**src/rtl/lsu_mem_master.sv**
```systemverilog
// lsu_mem_master: load/store unit driving a word-wide request/grant/rvalid memory port.
// Latency: immediate error 1 cycle, aligned store 2 cycles, aligned load 3 cycles (minimum, acceptance to lsu_valid_o).
// Backpressure: takes one request at a time (lsu_ready_o only in IDLE); holds the memory request until mem_gnt_i or timeout.
//
// Ports: clk_i/rst_ni (synchronous active-low reset); lsu_* is the core-side request and completion
// interface; mem_* is the memory port (word-aligned address, byte enables, lane-shifted write data).
// Build option: define LSU_MISALIGNED_SPLIT_EN to split misaligned half/word accesses into two beats.
// Without it, those accesses return an error and the second-beat logic is not built.
module lsu_mem_master #(
    parameter int XLEN     = 32,
    parameter int MAX_WAIT = 255
) (
    input  logic            clk_i,
    input  logic            rst_ni,
    input  logic            lsu_req_i,
    output logic            lsu_ready_o,
    input  logic            lsu_we_i,
    input  logic [XLEN-1:0] lsu_addr_i,
    input  logic [XLEN-1:0] lsu_wdata_i,
    input  logic [1:0]      lsu_size_i,
    input  logic            lsu_sign_ext_i,
    output logic            lsu_valid_o,
    output logic [XLEN-1:0] lsu_rdata_o,
    output logic            lsu_err_o,
    output logic            mem_req_o,
    input  logic            mem_gnt_i,
    output logic            mem_we_o,
    output logic [XLEN-1:0] mem_addr_o,
    output logic [3:0]      mem_be_o,
    output logic [XLEN-1:0] mem_wdata_o,
    input  logic            mem_rvalid_i,
    input  logic [XLEN-1:0] mem_rdata_i
);

    typedef enum logic [2:0] {
        S_IDLE, S_REQ1, S_WAIT1, S_REQ2, S_WAIT2, S_RESP
    } state_t;

    // The timeout fires on the cycle the counter holds MAX_WAIT-1, so exactly
    // MAX_WAIT cycles are spent in one REQx/WAITx state before giving up.
    localparam logic [7:0] LP_TO_LAST = 8'(MAX_WAIT - 1);

    state_t          r_state;
    state_t          w_state_nxt;
    logic [7:0]      r_cnt;
    logic            r_we;
    logic            r_sext;
    logic            r_err;
    logic [1:0]      r_size;
    logic [XLEN-1:0] r_addr;
    logic [XLEN-1:0] r_wdata;
    logic [XLEN-1:0] r_lo;

    logic [1:0]      w_off;
    logic [4:0]      w_sh;
    logic [7:0]      w_mask;
    logic [3:0]      w_be1;
    logic [XLEN-1:0] w_wd1;
    logic [XLEN-1:0] w_ext_src;
    logic [XLEN-1:0] w_ext;
    logic [XLEN-1:0] w_base;
    logic            w_split;
    logic            w_req_bad;
    logic            w_busy;
    logic            w_to;
    logic            w_to_fire;

    assign w_off  = r_addr[1:0];
    assign w_sh   = {w_off, 3'b000};
    assign w_base = {r_addr[XLEN-1:2], 2'b00};
    // n-byte lane mask before shifting to the access offset
    assign w_mask = (r_size == 2'b00) ? 8'h01 :
                    (r_size == 2'b01) ? 8'h03 : 8'h0F;

`ifdef LSU_MISALIGNED_SPLIT_EN
    logic [XLEN-1:0]   r_hi;
    logic [7:0]        w_be_full;
    logic [2*XLEN-1:0] w_wd_full;
    logic [3:0]        w_be2;
    logic [XLEN-1:0]   w_wd2;

    // Lanes and data are computed over a two-word window; the upper half is beat 2.
    assign w_be_full = w_mask << w_off;
    assign w_wd_full = {{XLEN{1'b0}}, r_wdata} << w_sh;
    assign w_be1     = w_be_full[3:0];
    assign w_be2     = w_be_full[7:4];
    assign w_wd1     = w_wd_full[XLEN-1:0];
    assign w_wd2     = w_wd_full[2*XLEN-1:XLEN];
    assign w_ext_src = XLEN'({r_hi, r_lo} >> w_sh);
    assign w_split   = |w_be2;
    assign w_req_bad = (lsu_size_i == 2'b11);
`else
    assign w_be1     = 4'(w_mask << w_off);
    assign w_wd1     = r_wdata << w_sh;
    assign w_ext_src = r_lo >> w_sh;
    assign w_split   = 1'b0;
    assign w_req_bad = (lsu_size_i == 2'b11) ||
                       ((lsu_size_i == 2'b01) && (lsu_addr_i[1:0] == 2'b11)) ||
                       ((lsu_size_i == 2'b10) && (lsu_addr_i[1:0] != 2'b00));
`endif

    always_comb begin
        w_ext = w_ext_src;
        case (r_size)
            2'b00:   w_ext = {{(XLEN-8){r_sext & w_ext_src[7]}}, w_ext_src[7:0]};
            2'b01:   w_ext = {{(XLEN-16){r_sext & w_ext_src[15]}}, w_ext_src[15:0]};
            default: w_ext = w_ext_src;
        endcase
    end

    assign w_busy = (r_state == S_REQ1) || (r_state == S_WAIT1) ||
                    (r_state == S_REQ2) || (r_state == S_WAIT2);
    assign w_to   = (r_cnt == LP_TO_LAST);

    // A grant or rvalid arriving on the final wait cycle wins over the timeout.
    always_comb begin
        w_state_nxt = r_state;
        w_to_fire   = 1'b0;
        case (r_state)
            S_IDLE: begin
                if (lsu_req_i) w_state_nxt = w_req_bad ? S_RESP : S_REQ1;
            end
            S_REQ1: begin
                if (mem_gnt_i)  w_state_nxt = r_we ? (w_split ? S_REQ2 : S_RESP) : S_WAIT1;
                else if (w_to) begin w_state_nxt = S_RESP; w_to_fire = 1'b1; end
            end
            S_WAIT1: begin
                if (mem_rvalid_i) w_state_nxt = w_split ? S_REQ2 : S_RESP;
                else if (w_to) begin w_state_nxt = S_RESP; w_to_fire = 1'b1; end
            end
`ifdef LSU_MISALIGNED_SPLIT_EN
            S_REQ2: begin
                if (mem_gnt_i)  w_state_nxt = r_we ? S_RESP : S_WAIT2;
                else if (w_to) begin w_state_nxt = S_RESP; w_to_fire = 1'b1; end
            end
            S_WAIT2: begin
                if (mem_rvalid_i) w_state_nxt = S_RESP;
                else if (w_to) begin w_state_nxt = S_RESP; w_to_fire = 1'b1; end
            end
`endif
            S_RESP:  w_state_nxt = S_IDLE;
            default: w_state_nxt = S_IDLE;
        endcase
    end

    always_ff @(posedge clk_i) begin
        if (!rst_ni) begin
            r_state <= S_IDLE;
            r_cnt   <= 8'd0;
            r_we    <= 1'b0;
            r_sext  <= 1'b0;
            r_err   <= 1'b0;
            r_size  <= 2'b00;
            r_addr  <= '0;
            r_wdata <= '0;
            r_lo    <= '0;
`ifdef LSU_MISALIGNED_SPLIT_EN
            r_hi    <= '0;
`endif
        end else begin
            r_state <= w_state_nxt;
            r_cnt   <= (w_busy && (w_state_nxt == r_state)) ? r_cnt + 8'd1 : 8'd0;
            if ((r_state == S_IDLE) && lsu_req_i) begin
                r_we    <= lsu_we_i;
                r_sext  <= lsu_sign_ext_i;
                r_size  <= lsu_size_i;
                r_addr  <= lsu_addr_i;
                r_wdata <= lsu_wdata_i;
                r_err   <= w_req_bad;
            end
            if (w_to_fire) r_err <= 1'b1;
            if ((r_state == S_WAIT1) && mem_rvalid_i) r_lo <= mem_rdata_i;
`ifdef LSU_MISALIGNED_SPLIT_EN
            if ((r_state == S_WAIT2) && mem_rvalid_i) r_hi <= mem_rdata_i;
`endif
        end
    end

    assign lsu_ready_o = (r_state == S_IDLE);
    assign lsu_valid_o = (r_state == S_RESP);
    assign lsu_err_o   = (r_state == S_RESP) && r_err;
    assign lsu_rdata_o = ((r_state == S_RESP) && !r_err && !r_we) ? w_ext : '0;

    assign mem_req_o = (r_state == S_REQ1) || (r_state == S_REQ2);
    assign mem_we_o  = mem_req_o && r_we;

    always_comb begin
        mem_addr_o  = '0;
        mem_be_o    = 4'b0000;
        mem_wdata_o = '0;
        if (r_state == S_REQ1) begin
            mem_addr_o  = w_base;
            mem_be_o    = w_be1;
            mem_wdata_o = w_wd1;
        end
`ifdef LSU_MISALIGNED_SPLIT_EN
        else if (r_state == S_REQ2) begin
            mem_addr_o  = w_base + XLEN'(4);
            mem_be_o    = w_be2;
            mem_wdata_o = w_wd2;
        end
`endif
    end

endmodule

```
**config.mk**
```make
export PLATFORM = ihp-sg13g2
export DESIGN_NAME = lsu_mem_master
export DESIGN_NICKNAME = d
export VERILOG_FILES = /design/src/rtl/lsu_mem_master.sv
export SDC_FILE = /design/constraint.sdc
export NUM_CORES = 1
export LEC_CHECK = 0
export CORE_ASPECT_RATIO = 2
export CORE_MARGIN = 24
export CORE_UTILIZATION = 45
export CTS_CLUSTER_DIAMETER = 150
export DETAILED_ROUTE_END_ITERATION = 12
export DONT_BUFFER_PORTS = 1
export HOLD_SLACK_MARGIN = 0.1
export PLACE_DENSITY_LB_ADDON = 0.2
export SLEW_MARGIN = 40
export SYNTH_ARGS = -nofsm -noshare
export SYNTH_HDL_FRONTEND = slang
export SYNTH_SLANG_ARGS = --single-unit
```
**constraint.sdc**
```tcl
create_clock -name clk_i -period 2.9 [get_ports clk_i]
set_clock_uncertainty 0.2 [all_clocks]
set_input_delay 0.58 -clock clk_i [delete_from_list [all_inputs] [get_ports clk_i]]
set_output_delay 0.58 -clock clk_i [all_outputs]
set_load 0.01 [all_outputs]
```
# [Yosys cells after proc, flatten, opt, wreduce, memory -nomap -nowiden]
# Cells that the tools add are included.
[totals] reg_bits=112 input_bits=105 output_inout_bits=105
[classes] n_addsub=1 eq_ne=12 n_shift=3 n_mux=20 bitwise_logic=2 n_reduce_logical=22
[op_table] op="two-way mux 32 bit" n=3
[op_table] op="one-hot mux 32 bit (2 select lines)" n=1
[op_table] op="<< shifter 32 x 5 -> 32 bit" n=1
[op_table] op="right shift 32 x 5 -> 32 bit" n=1
[op_table] op="two-way mux 3 bit" n=6
[op_table] op="two-way mux 4 bit" n=3
[op_table] op="logical AND 1 bit" n=9
[op_table] op="one-hot mux 3 bit (3 select lines)" n=1
[op_table] op="adder 8 x 1 -> 8 bit, second input constant" n=1
[op_table] op="equality test 8 bit, second input constant" n=1
[op_table] op="equality test 2 bit, second input constant" n=3
[op_table] op="equality test 3 x 2 -> 1 bit, second input constant" n=2
[op_table] op="equality test 3 bit, second input constant" n=2
[op_table] op="logical OR 1 bit" n=6
[op_table] op="two-way mux 1 bit" n=5
[op_table] op="equality test 2 x 1 -> 1 bit, second input constant" n=2
[op_table] op="nonzero test 2 bit" n=2
[op_table] op="<< shifter 4 x 2 -> 4 bit" n=1
[op_table] op="equality test 3 x 1 -> 1 bit, second input constant" n=1
[op_table] op="equality test 3 bit" n=1
[op_table] op="zero test 3 bit" n=1
[op_table] op="AND 1 bit" n=2
[op_table] op="zero test 1 bit" n=2
[op_table] op="zero test 2 bit" n=1
[op_table] op="2 further kinds" n=2

# [Longest topological paths before layout]
# Gate-level depths: netlist of run 1.
[logic_depth] ltp_word=10 depth_mapped=9

# [Least setup slack after synthesis of run 1]
# OpenSTA, ideal clock, no wires.
[synth_timing] path_type="reg-to-output" start="register r_addr[1]" end="output lsu_rdata_o[21]" arrival_ps=877 t_required_ps=2120 path_slack_ps=1243 path_stages_with_launch=8 path_buffers=3 path_cell_list="dfrbpq_1 > buf_4 > mux2_1 > nand3_1 > and3_1 > buf_4 > buf_4 > a21oi_1"
[synth_via] elab_chain_len=4 elab_cells_between_ends=5 cone_classes="1 x shift; 2 x mux; 2 x bitwise"
[synth_rtl] element="start, declared" line="50" text="logic [XLEN-1:0] r_addr;"
[synth_rtl] element="start signal, assigned" line="167" text="r_addr <= lsu_addr_i;"
[synth_rtl] element="right shift 32 x 5 -> 32 bit *" line="95" text="assign w_ext_src = r_lo >> w_sh;"
[synth_rtl] element="AND 1 bit, on equally long branches" line="106, 105"
[synth_rtl] element="one-hot mux 32 bit (2 select lines) *" line="104" text="case (r_size)"
[synth_rtl] element="two-way mux 32 bit *" line="182" text="assign lsu_rdata_o = ((r_state == S_RESP) && !r_err && !r_we) ? w_ext : '0;"
[synth_rtl] element="end, declared" line="23" text="output logic [XLEN-1:0] lsu_rdata_o,"
# Every way passes the cells marked *; elsewhere a longest branch is shown, timed or not.

# [Final worst setup path of run 1]
[layout_timing] start="register r_addr[1]" end="output lsu_rdata_o[25]"
# The elaborated chain is that of the path after synthesis.

==> flow_summary.ini, run 1 <==
[clock_network]
clockBufferDepth = 2
cts.clk_slew.worst_paths_ns = 0.03
clock_latency_ns = 0.30
clock-sinks = 112
cts-resized-gates = 0
cts_buffers = 17
cts_root_buf = buf_8
htree_levels = 4
cts_tree = built

[synthesis]
netlist_area_mm2 = 0.0120
synth_compound_gate_area_share_pct = 11.9
muxShareOfSynthArea_pct = 8.91
synth_comb_area_leader = simple AND/OR/NAND/NOR gates
synthCells = 788
yosys_most_used_dff = dfrbpq_1
yosysSeqAreaShare_pct = 45.7
syn_avg_cell_area_um2 = 15.2
synthSimpleGateAreaFrac_pct = 26.3
synth-seq-cells = 112
synth_xor_area_share_pct = 0.967
yosysWarnings = 1
ys_types = 35

[floorplanning]
tapCellCount = 0
die_area_mm2 = 0.0456
die_h_um = 279
pin_count = 210
num_rows = 60
core_area_mm2 = 0.0261
die_w_um = 164
start_util_pct = 46.0

[run_status]
violations = fanout limit
status = finished, violations left

[place]
gp_congestion = 0.617
io_buffers = 0
post-dp-hpwl_um = 26200

[drt]
num_vias = 5702
vias_per_cell = 6.16
drt_wl_total_um = 30800
wire_per_inst_um = 33.3
ant_nets = 0
detail_route.first_pass.iterations = 4
drc = 0
drt_first_iter_violations = 284

[grt]
grt_pass1_vias = 5836
grt_max_degree = 70
grt_pass1_wl_um = 44900
grtUsageTotal_pct = 9.19
grt_overflow = 0
antenna_found_initial = 0

[power_and_ir_drop]
p_total_uw = 3850
peakVddDrop_mv = 5.66
power_leakage_uw = 0.840
powerDensity_mw_per_mm2 = 286

[cells_and_area]
drive_gt1_share_pct = 2.70
finalNetCount = 1032
layout_common_cells = a21oi_1, dfrbpq_1, tiehi
diodes = 0
synthToLayoutAreaGrowth_pct = 12.3
layout_commonest_cell = a21oi_1

[timing]
slew_violations = 0
finalCritPeriodShare_pct = 81.7
slew_headroom_pct = 81.9
rsz0062_at_grt = no
final.setup.tns_ns = 0
setup_viol = 0
hold_viol_final = 0
fmax_mhz = 422
min_period_ns = 2.37
fanout_violations = 1
worst_pin_slew_ns = 0.454

[flow_run]
max_cap_violations = 0

[critical_path]
cp_slowest_stage_delay_ns = 0.23
cp.required_ns = 2.12
start_kind = flip-flop
crit_top_cell = buf_1
crit_type = flip-flop to primary output
cp_slowest_cell = dfrbpq_1
cp_max_fo = 8
cp-end-kind = primary output
path_cells = buf_1 > mux2_1 > nand3_1 > and3_1 > buf_1 > buf_1 > a21oi_1
arrival_ns = 1.59

[worst_hold_path]
hp-class = flip-flop to flip-flop
power by group:
part	internal, uW	switching (uW)	total, uW
registers	2190	47.1	2240
clock network	826	436	1260
logic	127	221	348
area by class of cell:
| type | instances | area, um2 |
|---|---|---|
| repair buffers | 83 | 622 |
| flip-flops and latches | 112 | 5490 |
| multi-input cells | 594 | 5770 |
| inverters | 5 | 29.0 |
| tie cells | 114 | 827 |
| fillers | 1531 | 12600 |
| clock buffers | 17 | 749 |
Yosys cell counts, drive strengths merged (2+ instances only):
cell    number  area share (%)
dfrbpq     112              46
and2        75             5.7
nand4        4            0.36
nor2        52             3.2
a22oi       10            0.90
a221oi       2            0.24
xnor2        2            0.24
nor3        10            0.82
nor2b       22             1.7
inv          5            0.24
xor2         6            0.73
nand3       71             5.4
mux2        59             8.9
nand2b      19             1.4
or2          2            0.17
and3         2            0.21
nand2      113             6.9
a21oi      119             9.0
a21o         2            0.21
buf         75             5.9
o21ai       20             1.5
critical path, delay by kind of cell, from the launching register on:
kind	cells	cell delay (ns)
buffers and inverters	3	0.50
DFF	1	0.23
and+or+nand+nor	2	0.18
AOI/OAI and AO/OA	1	0.17
muxes	1	0.22
cells by family (layout without fill, tap and decap cells):
| kind of cell | Yosys count | count (layout) |
|---|---|---|
| AND/OR/NAND/NOR | 374 | 374 |
| AO/OA/AOI/OAI | 153 | 153 |
| XOR/XNOR | 8 | 8 |
| multiplexers | 59 | 59 |
| other | 2 | 114 |
| buffers and inverters | 80 | 105 |
| flip-flops | 112 | 112 |
state kept, by name, summed over array words and instances (netlist names):
name     cells
r_err        1
r_lo        32
r_state      3
r_sext       1
r_size       2
r_wdata     32
r_cnt        8
r_addr      32
r_we         1
per-stage QoR:
step                      utilization, %  instances  instance area (um2)  hold slack, ns  worst slack (ns)
after floorplan                        -        900                12800          0.0757              1.24
final                               51.6        925                13500           0.101             0.531
after detailed placement            48.6        906                12700          0.0891             0.857
after global placement              48.6        906                12700          0.0854             0.895
after global routing                51.6        925                13500           0.121             0.368
after CTS                           51.6        925                13500           0.103             0.527
worst paths after layout:
kind / cells past startpoint / startpoint / slack (ns) / to
hold reg to reg: 2 / r_addr[7] / 0.10 / r_addr[7]
hold / removal: 2 / r_addr[7] / 0.10 / r_addr[7]
setup reg to reg: 7 / r_state[1] / 0.99 / r_addr[8]
setup / recovery: 7 / r_addr[1] / 0.53 / lsu_rdata_o[25]
layer usage:
metal	global-route usage (%)	routed length [um]	vias up	part of all wire [%]
Metal1	-	-	2900	-
Metal2	21.7	14800	2642	48
Metal3	14.8	14500	160	47
Metal4	0.989	1510	0	4.9
Metal5	0	0	-	0
repair_timing:
action	CTS	global route
setup buffers	0	0
hold buffers	2	0
hold endpoints to repair	2	0
No activity file was read; power rests on OpenSTA's default activity.
==> run 2: changes to the inputs <==
Clock period 2.9 ns to 1.93 ns, I/O delays scaled along.
==> run 2 against run 1 <==
Effect of this change:
- total power increased by 59%
- critical path depth decreased by 1
- largest power group unchanged
- via count increased by 16%
- the run still ends with fanout limit unresolved
- cell area increased by 25%
- final cell count increased by 22%
- sequential cell count unchanged
==> flow_summary.ini, run 2 (synthesis results as in run 1) <==
[place]
gp_congestion = 0.621
io_buffers = 0
post-dp-hpwl_um = 25600
pre_cts_ws_ns = 0.189
place_area_mm2 = 0.0129

[clock_network]
clockBufferDepth = 2
cts_tree = built
clock_latency_ns = 0.30
cts.clk_slew.worst_paths_ns = 0.03
htree_levels = 4
cts_root_buf = buf_8
clock-sinks = 112
cts_buffers = 17

[power_and_ir_drop]
p_int_uw = 5000
p_comb_share_pct = 14.0
p_total_uw = 6120
powerDensity_mw_per_mm2 = 364
pwr-share-clk_pct = 31.0
peakVddDrop_mv = 8.53
power_leakage_uw = 0.714
p_seq_share_pct = 55.0
p_sw_share_pct = 18.4
switchingPower_uw = 1120

[critical_path]
arrival_ns = 1.31
start_kind = flip-flop
crit_start = r_state[0]
cp-end-kind = primary output
crit_type = flip-flop to primary output
rr_startpoint = r_state[1]
cp_max_fo = 6
cp.required_ns = 1.34

[grt]
grt_overflow = 0
grt_max_degree = 70
use_metal3_pct = 14.8
grt_pass1_wl_um = 49900
top_usage_layer = Metal2
grtUsageTotal_pct = 9.95
metal2_usage_pct = 25.6
metal4_usage_pct = 0.485
grt_pass1_vias = 6606
antenna_found_initial = 0

[floorplanning]
pin_count = 210
die_w_um = 164
num_rows = 60
die_area_mm2 = 0.0456
start_util_pct = 46.0
die_h_um = 279
core_area_mm2 = 0.0261
tapCellCount = 0

[drt]
metal2_length_um = 17200
drc = 0
wire_per_inst_um = 30.0
drt_wl_total_um = 33800
wl_metal3_um = 14800
detail_route.first_pass.iterations = 4
num_vias = 6640
wl_metal4_um = 1860
vias_per_cell = 5.89
ant_nets = 0
drt_first_iter_violations = 410

[run_status]
violations = fanout limit
status = finished, violations left

[cells_and_area]
reg_top3 = r_addr (32), r_lo (32), r_wdata (32)
fillCellCount = 1272
layout_common_cells = dlygate4sd3_1, tiehi, nand2_1
synthToLayoutAreaGrowth_pct = 40.1
diodes = 0
multi_input_area_mm2 = 0.00590
drive_gt1_share_pct = 10.0
finalNetCount = 1234
layout_commonest_cell = dlygate4sd3_1
fin_area_mm2 = 0.0168
seq_area_mm2 = 0.00549

[timing]
min_period_ns = 1.90
rsz0062_at_grt = yes
fin_ws_ns = 0.0316
finalCritPeriodShare_pct = 98.4
final.setup.tns_ns = 0
slew_headroom_pct = 88.3
whs_ns = 0.100
setup_viol = 0
fmax_mhz = 527
worst_pin_slew_ns = 0.293
hold_viol_final = 0
slew_violations = 0
fanout_violations = 1

[worst_hold_path]
holdCritStartpoint = r_wdata[31]
hp-class = flip-flop to flip-flop

[flow_run]
max_cap_violations = 0
run 2: cell types whose count changed in the layout (fill, tap and decap cells not counted), moves of 6 or more:
cell and change:
a21oi_2 +15, buf_2 +43, buf_1 -23, a21oi_1 -15
nor2b_1 -6, dlygate4sd3_1 +168, nor2b_2 +6, buf_4 +10
run 2: routing by layer:
layer | share of wire [%] | up-vias
Metal1 | - | 3309
Metal2 | 51 | 3085
Metal3 | 44 | 246
Metal4 | 5.5 | 0
Metal5 | 0 | -
run 2: what timing repair did:
action / CTS / global route
pin swaps: 1 / 1
hold buffers: 170 / 0
endpoints found under the setup margin: 56 / 130
hold endpoints to repair: 102 / 0
resized for setup: 36 / 34
setup buffers: 4 / 3
run 2: worst paths after layout:
path,endpoint,cells past startpoint,slack (ns)
min reg2reg,r_wdata[31],2,0.10
min,r_wdata[31],2,0.10
max,lsu_rdata_o[26],6,0.03
max reg2reg,r_addr[23],8,0.06
run 2: layout make-up:
cell class	instances	share of cell area, %
timing repair buffer	285	22.7
multi-input combinational	594	35.1
sequential	112	32.6
inverter	5	0.183
tie	114	4.92
clock buffer	17	4.45
run 2: worst max-delay path, cell delays in order, from the launching register on:
cell and delay (ns):
dfrbpq_2 0.21, nor2b_2 0.14, and2_2 0.17, nand2_2 0.13, buf_4 0.13, buf_2 0.12
a21oi_2 0.12
run 2: power groups by stage:
stage / registers, uW / clock network, uW / logic [uW]
3_5_place_dp: 3390 / 0 / 539
6_report: 3370 / 1900 / 854
4_1_cts: 3370 / 1940 / 806
2_1_floorplan: 3360 / 0 / 434
5_1_grt: 3380 / 2010 / 925
3_3_place_gp: 3390 / 0 / 527
run 2: through the flow:
| stage | utilization (%) | instances |
|---|---|---|
| global route | 64.4 | 1127 |
| CTS | 63.8 | 1121 |
| floorplan | - | 900 |
| detailed placement | 49.5 | 930 |
| finish | 64.4 | 1127 |
| global placement | 49.5 | 930 |
==> run 3: changes to the inputs <==
Settings changed: CORE_UTILIZATION 45 to 35.
==> run 3 against run 2 <==
Effect of this change:
- the flow still finishes with violations (fanout limit)
- worst setup slack better by 0.045 ns
- sequential share of layout area down 0.12 points
- hold slack worse by 0.0042 ns
- highest routed layer is now Metal5
- non-clock buffer count up 1
- critical endpoint is now lsu_rdata_o[14]
- sequential cell count unchanged
- combinational power about the same
- first-iteration DRC count down 19%
==> flow_summary.ini, run 3 (synthesis results as in run 1) <==
[clock_network]
cts.clk_slew.worst_paths_ns = 0.03
htree_levels = 4
cts_buffers = 17
cts_root_buf = buf_8
clock_latency_ns = 0.30
clockBufferDepth = 2
clock-sinks = 112
cts_tree = built

[power_and_ir_drop]
power_leakage_uw = 1.16
p_comb_share_pct = 13.9
powerDensity_mw_per_mm2 = 364
pwr-share-clk_pct = 31.4
p_seq_share_pct = 54.7
p_int_uw = 5000
switchingPower_uw = 1150
p_sw_share_pct = 18.7
peakVddDrop_mv = 7.59

[timing]
slew_headroom_pct = 86.7
min_period_ns = 1.85
finalCritPeriodShare_pct = 96.1
worst_pin_slew_ns = 0.333
hold_viol_final = 0
slew_violations = 0
fanout_violations = 1
final.setup.tns_ns = 0
whs_ns = 0.0961
setup_viol = 0
fmax_mhz = 539

[critical_path]
start_kind = flip-flop
crit_type = flip-flop to primary output
r2r-end = r_addr[27]
crit_start = r_state[0]
rr_worst_depth = 7
cp-end-kind = primary output
regToRegSetupSlack_ns = 0.11
arrival_ns = 1.27
cp_max_fo = 8
cp.required_ns = 1.34
rr_startpoint = r_state[1]

[grt]
grtUsageTotal_pct = 8.33
antenna_found_initial = 0
grt_overflow = 0
grt_pass1_wl_um = 50600
grt_max_degree = 70
grt_pass1_vias = 6665

[cells_and_area]
synthToLayoutAreaGrowth_pct = 40.7
finalNetCount = 1235
final_util_pct = 50.3
diodes = 0
reg_top3 = r_addr (32), r_lo (32), r_wdata (32)
fillCellCount = 1923
layout_commonest_cell = dlygate4sd3_1
layout_common_cells = dlygate4sd3_1, tiehi, nand2_1
drive_gt1_share_pct = 9.40

[drt]
ant_nets = 0
vias_per_cell = 5.67
drt_wl_total_um = 34500
wl_metal3_um = 15100
wl_metal4_um = 1370
detail_route.first_pass.iterations = 4
drc = 0
num_vias = 6393
metal2_length_um = 18000
drt_first_iter_violations = 332
wire_per_inst_um = 30.6

[worst_hold_path]
hp-class = flip-flop to flip-flop
holdCritStartpoint = r_addr[5]
hold_end = r_addr[5]
hold_depth = 2

[flow_run]
max_cap_violations = 0

[floorplanning]
tapCellCount = 0
die_h_um = 310
die_area_mm2 = 0.0555
die_w_um = 179
pin_count = 210
start_util_pct = 35.8
num_rows = 68
core_area_mm2 = 0.0336

[place]
post-dp-hpwl_um = 26400
io_buffers = 0
gp_congestion = 0.554

[run_status]
violations = fanout limit
status = finished, violations left
-- run 3: how the worst max path moves through the flow --
stage / endpoint / slack [ns] / cells after the start
after global routing: lsu_rdata_o[14] / -0.01 / 7
after floorplan: lsu_rdata_o[21] / 0.47 / 7
after global placement: mem_wdata_o[29] / 0.14 / 5
final: lsu_rdata_o[14] / 0.08 / 6
after CTS: lsu_rdata_o[28] / -0.04 / 5
after detailed placement: mem_wdata_o[29] / 0.16 / 5
-- run 3: final cells by class --
type | count | area, um2 | area share, %
Tie cell | 114 | 827 | 4.90
Timing Repair Buffer | 286 | 3830 | 22.7
Multi-Input combinational cell | 594 | 5960 | 35.3
Sequential cell | 112 | 5490 | 32.5
Clock buffer | 17 | 749 | 4.44
Inverter | 5 | 30.8 | 0.183
-- run 3: layer usage --
layer   vias up  track usage (%)  part of all wire, %
Metal1     3309                -                    -
Metal2     2925             21.1                   52
Metal3      157             12.9                   44
Metal4        2            0.127                  4.0
Metal5        -                0                0.081
-- run 3: power groups by stage --
stage	Sequential [uW]	Clock, uW	Combinational (uW)
finish	3370	1930	854
global route	3370	2050	933
CTS	3360	1970	829
detailed placement	3390	0	550
global placement	3390	0	547
floorplan	3360	0	434
-- run 3: worst max-delay path, stage by stage (launching register included) --
cell and delay (ns):
dfrbpq_2 0.21, nor2b_2 0.13, and2_2 0.17, nand2_2 0.16, buf_1 0.11, a21oi_1 0.08, buf_2 0.11
-- run 3: per-stage QoR --
step | cells | area [um2] | setup WS (ns) | total power [uW]
global placement | 925 | 12900 | 0.141 | 3940
global route | 1128 | 16900 | -0.0134 | 6360
detailed placement | 925 | 12900 | 0.162 | 3940
finish | 1128 | 16900 | 0.0762 | 6150
CTS | 1120 | 16600 | -0.0444 | 6160
floorplan | 900 | 12800 | 0.467 | 3790
-- run 3: timing repair --
item | CTS | global route
gates resized for setup | 20 | 49
cloned | 0 | 0
setup buffers | 4 | 4
pin swaps | 0 | 1
hold endpoints to repair | 103 | 0
endpoints found under the setup margin | 69 | 102
hold buffers | 174 | 0
